[config.mk]
export PLATFORM = ihp-sg13g2
export DESIGN_NAME = mux_vector_sequencer
export DESIGN_NICKNAME = d
export VERILOG_FILES = /design/src/rtl/mux_vector_sequencer.sv
export SDC_FILE = /design/constraint.sdc
export NUM_CORES = 1
export LEC_CHECK = 0
export ABC_AREA = 1
export BUFFER_PORTS_ARGS = -buffer_cell sg13g2_buf_2
export CORE_MARGIN = 22
export CORE_UTILIZATION = 50
export CTS_BUF_LIST = sg13g2_buf_4 sg13g2_buf_8
export CTS_CLUSTER_SIZE = 6
export DETAILED_ROUTE_END_ITERATION = 16
export PLACE_DENSITY = 0.81
export RECOVER_POWER = 25
export SYNTH_ARGS = -nofsm -noshare
export SYNTH_HDL_FRONTEND = slang
export SYNTH_SLANG_ARGS = --single-unit
[constraint.sdc]
create_clock -name clk -period 1.6 [get_ports clk]
set_input_delay 0.32 -clock clk [delete_from_list [all_inputs] [get_ports clk]]
set_output_delay 0.32 -clock clk [all_outputs]
set_load 0.01 [all_outputs]
[src/rtl/mux_vector_sequencer.sv]
// mux_vector_sequencer
//   Synchronous stimulus/response checker for a 2:1 mux. Sweeps all eight
//   (a,b,s) combinations, waits SETTLE_CYCLES after driving each one, samples
//   the mux output and accumulates a pass/fail summary suitable for LEDs.
//
// Parameters
//   SETTLE_CYCLES    cycles between driving a vector and sampling x_i (1..15, 0 acts as 1)
//   SEL_B_WHEN_HIGH  golden function: 1 -> x = s ? b : a, 0 -> x = s ? a : b
//
// Ports
//   clk        rising-edge clock
//   rst_n      synchronous active-low reset
//   start      launches a sweep when high in IDLE/DONE; ignored while busy
//   x_i        mux output under test
//   a_o/b_o/s_o registered mux inputs A, B and select S
//   busy       high from the first DRIVE through the last SAMPLE
//   done       high in DONE, held until the next start or reset
//   pass       valid with done: 1 iff err_count == 0
//   err_count  number of mismatching vectors (0..8)
//   fail_vec   bit k set iff vector k mismatched
//   vec_idx    index of the vector currently or last driven
//
// Optional build macro
//   MUXSEQ_STOP_ON_FAIL_EN  stop the sweep at the first mismatch
module mux_vector_sequencer #(
    parameter int unsigned SETTLE_CYCLES   = 1,
    parameter bit          SEL_B_WHEN_HIGH = 1'b1
) (
    input  logic       clk,
    input  logic       rst_n,
    input  logic       start,
    input  logic       x_i,
    output logic       a_o,
    output logic       b_o,
    output logic       s_o,
    output logic       busy,
    output logic       done,
    output logic       pass,
    output logic [3:0] err_count,
    output logic [7:0] fail_vec,
    output logic [2:0] vec_idx
);

    localparam int unsigned SETTLE_EFF  = (SETTLE_CYCLES == 0) ? 1 :
                                          (SETTLE_CYCLES > 15) ? 15 : SETTLE_CYCLES;
    localparam logic [3:0]  SETTLE_LOAD = 4'(SETTLE_EFF);

    typedef enum logic [2:0] {
        IDLE,
        DRIVE,
        SETTLE,
        SAMPLE,
        DONE
    } state_e;

    state_e     state_q;
    logic [3:0] settle_q;
    logic       a_q, b_q, s_q;
    logic       busy_q, done_q, pass_q;
    logic [3:0] err_q;
    logic [7:0] fail_q;
    logic [2:0] idx_q;

    logic expected;
    logic mismatch;
    logic last_sample;

    // Golden mux evaluated on the registered vector currently applied.
    always_comb begin
        if (SEL_B_WHEN_HIGH) expected = s_q ? b_q : a_q;
        else                 expected = s_q ? a_q : b_q;
        mismatch = (x_i != expected);
`ifdef MUXSEQ_STOP_ON_FAIL_EN
        last_sample = mismatch || (idx_q == 3'd7);
`else
        last_sample = (idx_q == 3'd7);
`endif
    end

    always_ff @(posedge clk) begin
        if (!rst_n) begin
            state_q  <= IDLE;
            settle_q <= '0;
            a_q      <= 1'b0;
            b_q      <= 1'b0;
            s_q      <= 1'b0;
            busy_q   <= 1'b0;
            done_q   <= 1'b0;
            pass_q   <= 1'b0;
            err_q    <= '0;
            fail_q   <= '0;
            idx_q    <= '0;
        end else begin
            case (state_q)
                IDLE, DONE: begin
                    // done/pass become visible one cycle after entering DONE.
                    if (state_q == DONE) begin
                        done_q <= 1'b1;
                        pass_q <= (err_q == '0);
                    end
                    if (start) begin
                        err_q   <= '0;
                        fail_q  <= '0;
                        done_q  <= 1'b0;
                        pass_q  <= 1'b0;
                        idx_q   <= '0;
                        busy_q  <= 1'b1;
                        state_q <= DRIVE;
                    end
                end
                DRIVE: begin
                    s_q      <= idx_q[2];
                    a_q      <= idx_q[1];
                    b_q      <= idx_q[0];
                    settle_q <= SETTLE_LOAD;
                    state_q  <= SETTLE;
                end
                SETTLE: begin
                    if (settle_q <= 4'd1) begin
                        settle_q <= '0;
                        state_q  <= SAMPLE;
                    end else begin
                        settle_q <= settle_q - 4'd1;
                    end
                end
                SAMPLE: begin
                    if (mismatch) begin
                        err_q         <= err_q + 4'd1;
                        fail_q[idx_q] <= 1'b1;
                    end
                    if (last_sample) begin
                        busy_q  <= 1'b0;
                        state_q <= DONE;
                    end else begin
                        idx_q   <= idx_q + 3'd1;
                        state_q <= DRIVE;
                    end
                end
                default: state_q <= IDLE;
            endcase
        end
    end

    assign a_o       = a_q;
    assign b_o       = b_q;
    assign s_o       = s_q;
    assign busy      = busy_q;
    assign done      = done_q;
    assign pass      = pass_q;
    assign err_count = err_q;
    assign fail_vec  = fail_q;
    assign vec_idx   = idx_q;

endmodule
==> impl_metrics.yaml, run 1 <==
outcome:
  status: "complete, no violations"
clock_tree:
  cts_hold_buf: 0
  cts.sinks: 28
  postCtsSetupBuffers: 0
  cts-root-buf: "buf_4"
  post_cts_resized: 0
  htreeDepth: 2
  numCtsBuffers: 5
  cts_tree: "done"
  insertion_delay_ns: 0.20
  clockBufferDepth: 2
  path_clk_slew_ns: 0.05
critical_path:
  criticalPathCategory: "reg2reg"
  startpoint_type: "flip-flop"
  arrival_ns: 1.34
  cp-end-kind: "flip-flop"
  required_ns: 1.68
  cp_max_fo: 7
detailed_routing:
  detail_route.first_pass.iterations: 4
  routed_via_density: 5.26
  drtIter0Drc: 72
  wl_per_cell_um: 19.0
  via_count: 1330
  drc: 0
  drtAntennaViolNets: 0
  routed_wl_mm: 4.81
worst_hold_path:
  hold_class: "reg2reg"
placed_design:
  hpwlAfterDp_mm: 3.91
  routabilityCongestion: 0.505
  placed_cells: 248
  io_buffers: 24
floorplanning:
  die_area_um2: 13800
  nWellTaps: 0
  rows: 19
  start_util_pct: 51.3
  core_um2: 5270
  dieHeight_um: 118
  ioPinCount: 25
  die_w_um: 118
sta:
  finalSetupViolCount: 0
  hold_viol: 0
  finalCritPeriodShare_pct: 78.5
  tightest_slew_ns: 0.429
  fin_crit_ns: 1.26
  clock_skew_ns: 0.00367
  setup-tns-final_ns: 0
  rsz0062_at_grt: "false"
  drv_fanout: 0
  fmax_ghz: 0.796
  slew_headroom_pct: 82.9
  maxSlewViolCount: 0
yosys:
  ys_warn_count: 1
  yosys.cell_types.count: 21
  synth_most_common_cell: "nor2_1"
  postSynthCellCount: 194
  synth-seq-area-share_pct: 50.7
  synth.largest_area_cell: "dfrbpq_1"
  avgSynthCellArea_um2: 13.9
  synth_ff_type: "dfrbpq_1"
  synth-seq-cells: 28
  synth_commonest_cells: "nor2_1, nand2_1, dfrbpq_1"
  yosys.area.top_type_share_pct: 50.7
  yosys-top-cells-area: "dfrbpq_1, nor2_1, nand2_1, nand3_1, o21ai_1"
  syn_area_um2: 2710
power:
  sw_frac_of_total_pct: 21.6
  p_switching_w: 0.000346
  p_leak_nw: 138
  peakVddDrop_v: 0.00283
  pwr-share-comb_pct: 16.9
  seq_power_share_pct: 67.4
  intPower_w: 0.00126
  p_per_area_nw_per_um2: 505
  clkPwrFrac_pct: 15.7
grt:
  grt_max_degree: 9
  antenna_found_initial: 0
  grt-ovfl-total: 0
  first_global_vias: 1405
  grt_pass1_wl_mm: 7.97
  grt_usage_pct: 5.14
layout:
  diodes: 0
  layoutNonFillerInstCount: 253
  area_growth_pct: 17.4
  final_nets: 259
  drive_above_1_share_pct: 9.49
run:
  drv_cap: 0
-- metal layers --
layer	GRT usage, %	vias to the layer above	routed length, um
Metal3	7.86	24	2070
Metal5	0	-	0
Metal1	-	741	-
Metal4	0	0	134
Metal2	13.4	565	2610
-- cells by family after synthesis --
kind of cell | after synthesis | share of synthesized area, %
other cells | 1 | 0.268
buf+inv | 29 | 6.98
simple gates | 102 | 30.2
flops | 28 | 50.7
xor+xnor | 1 | 0.537
compound gates | 33 | 11.3
-- layout make-up --
| cell class | instances | area (um2) |
|---|---|---|
| fill | 312 | 2100 |
| inverter | 23 | 132 |
| clock buffer | 5 | 72.6 |
| tie | 28 | 203 |
| multi-input combinational | 136 | 1130 |
| timing repair buffer | 33 | 267 |
| sequential | 28 | 1370 |
-- placed cells by master (no fill, tap or decap) --
master	instances
tiehi	28
nor3_1	11
nor2b_1	3
nand2_1	32
dfrbpq_1	28
a22oi_1	1
buf_2	15
a21oi_1	15
a221oi_1	1
buf_4	5
inv_1	19
nor2_1	35
buf_1	18
nand2b_1	3
nand3_1	16
inv_2	4
o21ai_1	16
nor4_1	1
nand3b_1	1
xnor2_1	1
-- metrics by stage --
stage	setup WS, ns	total power, W	hold WS (ns)	util [%]	instance area (um2)
6_report	0.344	0.00160	0.287	60.2	3180
5_1_grt	0.204	0.00168	0.309	60.2	3180
4_1_cts	0.336	0.00162	0.286	60.7	3200
3_5_place_dp	0.353	0.00137	0.270	59.3	3130
3_3_place_gp	0.436	0.00136	0.269	59.3	3130
2_1_floorplan	0.661	0.00127	0.254	-	2900
-- final timing paths --
kind / cells after the start / to / slack (ns) / from
setup reg to reg: 8 / err_count[0]$_SDFFE_PN0P_ / 0.34 / state_q[2]$_SDFFE_PN0P_
hold reg to reg: 2 / settle_q[3]$_SDFFE_PN0P_ / 0.29 / settle_q[3]$_SDFFE_PN0P_
hold / removal: 2 / settle_q[3]$_SDFFE_PN0P_ / 0.29 / settle_q[3]$_SDFFE_PN0P_
setup / recovery: 8 / err_count[0]$_SDFFE_PN0P_ / 0.34 / state_q[2]$_SDFFE_PN0P_
-- sequential cells by signal, summed over array words and instances, names as in the netlist --
signal	count
a_o	1
pass	1
done	1
fail_vec	8
s_o	1
state_q	3
busy	1
b_o	1
settle_q	4
err_count	4
vec_idx	3
-- power by group through the flow --
| stage | Combinational (W) | Clock [W] | Sequential (W) |
|---|---|---|---|
| CTS | 0.000279 | 0.000264 | 0.00108 |
| detailed placement | 0.000279 | 0 | 0.00110 |
| floorplan | 0.000174 | 0 | 0.00110 |
| global route | 0.000310 | 0.000289 | 0.00109 |
| finish | 0.000272 | 0.000251 | 0.00108 |
| global placement | 0.000269 | 0 | 0.00109 |
-- critical path, stage by stage (launching register included) --
cell and delay (ns):
dfrbpq_1 0.21, nand3b_1 0.18, inv_2 0.07, nand3_1 0.24, nand2_1 0.12, inv_2 0.07, buf_1 0.12, nor2_1 0.08
nor2_1 0.05
Power figures use the tool's default switching activity.
==> inputs of run 2 (changes only) <==
clock period = 1.2 ns   (was 1.6 ns; I/O delays follow)
==> impl_metrics.yaml, run 2 (synthesis gave the netlist of run 1 again) <==
detailed_routing:
  detail_route.first_pass.iterations: 4
  drtAntennaViolNets: 0
  drc: 0
  drtIter0Drc: 51
  via_count: 1371
  routed_via_density: 5.31
  routed_wl_mm: 4.80
  wl_per_cell_um: 18.6
floorplanning:
  dieHeight_um: 118
  core_um2: 5270
  ioPinCount: 25
  rows: 19
  die_w_um: 118
  nWellTaps: 0
  die_area_um2: 13800
  start_util_pct: 51.3
critical_path:
  criticalPathCategory: "reg2reg"
  r2r-start: "state_q[2]$_SDFFE_PN0P_"
  reg2reg_slack_ns: 0.12
  cp-end-kind: "flip-flop"
  arrival_ns: 1.16
  r2r-end: "vec_idx[1]$_SDFFE_PN0P_"
  startpoint_type: "flip-flop"
  required_ns: 1.28
  worstRegToRegCells: 7
  cp_max_fo: 7
layout:
  drive_above_1_share_pct: 11.2
  fin_area_um2: 3230
  final_common_cell: "nor2_1"
  diodes: 0
  final_nets: 264
  fin_util_pct: 61.3
  final_cell_mix: "nor2_1, nand2_1, tiehi"
  largest_reg_flops: 8
  area_growth_pct: 19.5
sta:
  fmax_ghz: 0.923
  finalCritPeriodShare_pct: 90.3
  clock_skew_ns: 0.00342
  fin_crit_ns: 1.08
  rsz0062_at_grt: "false"
  timing.hold.ws_ns: 0.252
  drv_fanout: 0
  setup-tns-final_ns: 0
  finalSetupViolCount: 0
  maxSlewViolCount: 0
  hold_viol: 0
  tightest_slew_ns: 0.274
  slew_headroom_pct: 89.1
  worst_slack_ns: 0.116
worst_hold_path:
  hold_start: "rst_n"
  hold_class: "in2reg"
  whs_path_depth: 3
  hold_path_end: "a_o$_SDFFE_PN0P_"
clock_tree:
  path_clk_slew_ns: 0.05
  clockBufferDepth: 2
  cts_hold_buf: 0
  cts-root-buf: "buf_4"
  cts_tree: "done"
  cts.sinks: 28
  insertion_delay_ns: 0.20
  numCtsBuffers: 5
  htreeDepth: 2
power:
  intPower_w: 0.00169
  p_switching_w: 0.000463
  clkPwrFrac_pct: 15.6
  pwr-share-comb_pct: 17.2
  seq_power_share_pct: 67.2
  peakVddDrop_v: 0.00479
  p_per_area_nw_per_um2: 665
  p_leak_nw: 133
  sw_frac_of_total_pct: 21.6
placed_design:
  hpwlAfterDp_mm: 3.81
  dp_slack_ns: 0.0854
  place_area_um2: 3150
  routabilityCongestion: 0.503
  io_buffers: 24
grt:
  antenna_found_initial: 0
  grt_usage_pct: 4.94
  grt_pass1_wl_mm: 7.72
  first_global_vias: 1360
  grt_max_degree: 9
  grt-ovfl-total: 0
outcome:
  status: "complete, no violations"
run:
  drv_cap: 0
run 2: cell count changes in the layout (fill, tap and decap cells not counted):
cell	before	now
buf_2	15	14
nand2_2	0	1
nor2_1	35	34
dfrbpq_2	0	3
nor3_2	0	1
nor3_1	11	10
nor2_2	0	1
nand2_1	32	31
buf_1	18	24
dfrbpq_1	28	25
run 2: through the flow:
stage               total power, W  instances
finish                     0.00215        258
global route               0.00225        258
floorplan                  0.00170        221
CTS                        0.00216        256
detailed placement         0.00183        251
global placement           0.00182        251
run 2: how the worst max path moves through the flow:
stage | start | end | slack, ns | depth (start not counted)
final | state_q[2]$_SDFFE_PN0P_ | vec_idx[1]$_SDFFE_PN0P_ | 0.12 | 7
after global routing | state_q[2]$_SDFFE_PN0P_ | fail_vec[0]$_SDFFE_PN0P_ | 0.009 | 9
after CTS | state_q[2]$_SDFFE_PN0P_ | fail_vec[1]$_SDFFE_PN0P_ | 0.07 | 8
after detailed placement | state_q[2]$_SDFFE_PN0P_ | fail_vec[0]$_SDFFE_PN0P_ | 0.09 | 8
after global placement | state_q[2]$_SDFFE_PN0P_ | vec_idx[1]$_SDFFE_PN0P_ | 0.12 | 7
after floorplan | state_q[2]$_SDFFE_PN0P_ | err_count[1]$_SDFFE_PN0P_ | 0.26 | 7
run 2: cell type report:
type,instances,area (um2)
multi-input combinational,136,1140
timing repair buffer,38,301
clock buffer,5,72.6
fill,316,2040
sequential,28,1380
inverter,23,132
tie,28,203
run 2: power by group through the flow:
stage	Combinational [W]	Sequential [W]	Clock [W]
2_1_floorplan	0.000233	0.00146	0
3_3_place_gp	0.000361	0.00146	0
3_5_place_dp	0.000368	0.00146	0
6_report	0.000370	0.00144	0.000335
4_1_cts	0.000371	0.00144	0.000346
5_1_grt	0.000421	0.00145	0.000379
run 2: repair_timing:
item                                    CTS  global route
endpoints found under the setup margin    0            11
resized for setup                         0             7
endpoints found under the hold margin     0             0
setup buffers                             0             2
run 2: critical path: stages, from the launching register on:
cell      delay (ns)
dfrbpq_2        0.21
nand3b_1        0.17
inv_2           0.08
buf_1           0.15
nand2_1         0.14
nand2_1         0.09
nand2_1         0.06
a21oi_1         0.06
run 2: per-layer routing:
layer / track usage [%] / wire length, um / up-vias
Metal5: 0 / 0 / -
Metal3: 7.78 / 2070 / 16
Metal1: - / - / 750
Metal2: 12.6 / 2690 / 605
Metal4: 0 / 47 / 0
==> inputs of run 3 (changes only) <==
clock period = 1.15 ns   (was 1.2 ns; I/O delays follow)
==> impl_metrics.yaml, run 3 (synthesis gave the netlist of run 1 again) <==
power:
  p_leak_nw: 132
  peakVddDrop_v: 0.0114
  p_per_area_nw_per_um2: 687
  finalPower_w: 0.00225
clock_tree:
  cts-root-buf: "buf_4"
  numCtsBuffers: 5
  cts_hold_buf: 0
  cts_tree: "done"
  htreeDepth: 2
  path_clk_slew_ns: 0.05
  cts.sinks: 28
  insertion_delay_ns: 0.20
  clockBufferDepth: 2
floorplanning:
  rows: 19
  die_area_um2: 13800
  ioPinCount: 25
  dieHeight_um: 118
  nWellTaps: 0
  core_um2: 5270
  die_w_um: 118
  start_util_pct: 51.3
critical_path:
  max_stage_delay_ns: 0.23
  criticalPathCategory: "reg2reg"
  critPathBufInv: 3
  crit_family: "simple AND/OR/NAND/NOR gates"
  required_ns: 1.22
  arrival_ns: 1.14
  cp_max_fo: 6
  crit_chain: "nand3b_1, inv_2, buf_2, buf_1, o21ai_1, nand3_1, nand2_1, nor2_1"
  startpoint_type: "flip-flop"
  cp-end-kind: "flip-flop"
  crit_slowest_cell: "dfrbpq_1"
grt:
  first_global_vias: 1358
  grt_max_degree: 9
  grt_usage_pct: 4.92
  grt_pass1_wl_mm: 7.65
  antenna_found_initial: 0
  grt-ovfl-total: 0
layout:
  fin_area_um2: 3270
  final_common_cell: "nor2_1"
  nFillCells: 311
  drive_above_1_share_pct: 11.5
  diodes: 0
  area_growth_pct: 20.9
  final_nets: 268
  regArea_um2: 1370
  final_cell_mix: "nor2_1, nand2_1, dfrbpq_1, tiehi, buf_1"
  fin_util_pct: 62.0
  multi_input_area_um2: 1150
  largest_reg_flops: 8
detailed_routing:
  routed_via_density: 5.26
  wl_per_cell_um: 18.5
  drc: 0
  drtAntennaViolNets: 0
  via_count: 1379
  detail_route.first_pass.iterations: 4
  drtIter0Drc: 78
  routed_wl_mm: 4.85
sta:
  clock_skew_ns: 0.00158
  fmax_ghz: 0.933
  setup-tns-final_ns: 0
  drv_fanout: 0
  rsz0062_at_grt: "false"
  finalCritPeriodShare_pct: 93.2
  hold_viol: 0
  slew_headroom_pct: 91.6
  finalSetupViolCount: 0
  tightest_slew_ns: 0.212
  fin_crit_ns: 1.07
  timing.hold.ws_ns: 0.204
  maxSlewViolCount: 0
run:
  drv_cap: 0
outcome:
  status: "complete, no violations"
placed_design:
  hpwlAfterDp_mm: 3.77
  place_area_um2: 3170
  routabilityCongestion: 0.502
  io_buffers: 24
worst_hold_path:
  hold_class: "in2reg"
-- run 3: where the power goes --
group          total, W  switching, W  internal, W
Sequential      0.00150     0.0000522      0.00145
Clock          0.000354      0.000193     0.000161
Combinational  0.000390      0.000242     0.000148
Total           0.00225      0.000488      0.00176
-- run 3: final timing paths --
| kind | slack (ns) | from | to | cells after the start |
|---|---|---|---|---|
| hold reg to reg | 0.28 | settle_q[3]$_SDFFE_PN0P_ | settle_q[3]$_SDFFE_PN0P_ | 2 |
| setup reg to reg | 0.08 | state_q[2]$_SDFFE_PN0P_ | err_count[3]$_SDFFE_PN0P_ | 8 |
| hold / removal | 0.20 | rst_n | a_o$_SDFFE_PN0P_ | 3 |
| setup / recovery | 0.08 | state_q[2]$_SDFFE_PN0P_ | err_count[3]$_SDFFE_PN0P_ | 8 |
-- run 3: layout make-up --
class / count / area share [%]
Inverter: 23 / 4.16
Clock buffer: 5 / 2.22
Sequential cell: 28 / 41.9
Multi-Input combinational cell: 136 / 35.2
Tie cell: 28 / 6.21
Timing Repair Buffer: 42 / 10.3
-- run 3: through the flow --
| step | setup slack [ns] | cells |
|---|---|---|
| floorplan | 0.211 | 221 |
| global placement | 0.0338 | 253 |
| detailed placement | 0.0307 | 253 |
| CTS | 0.0167 | 258 |
| global route | 0.00526 | 262 |
| finish | 0.0779 | 262 |
-- run 3: what timing repair did --
action                                 CTS  global route
setup endpoints to repair                0            10
setup buffers                            0             4
endpoints found under the hold margin    0             0
resized for setup                        0             6
-- run 3: tightest hold or removal path, stage by stage --
cell	delay [ns]
buf_2	0.07
o21ai_1	0.04
a21oi_1	0.03
-- run 3: routing by layer --
layer	vias up	wire length [um]	GRT usage, %
Metal5	-	0	0
Metal3	29	2090	7.47
Metal1	756	-	-
Metal4	0	123	0
Metal2	594	2630	12.9
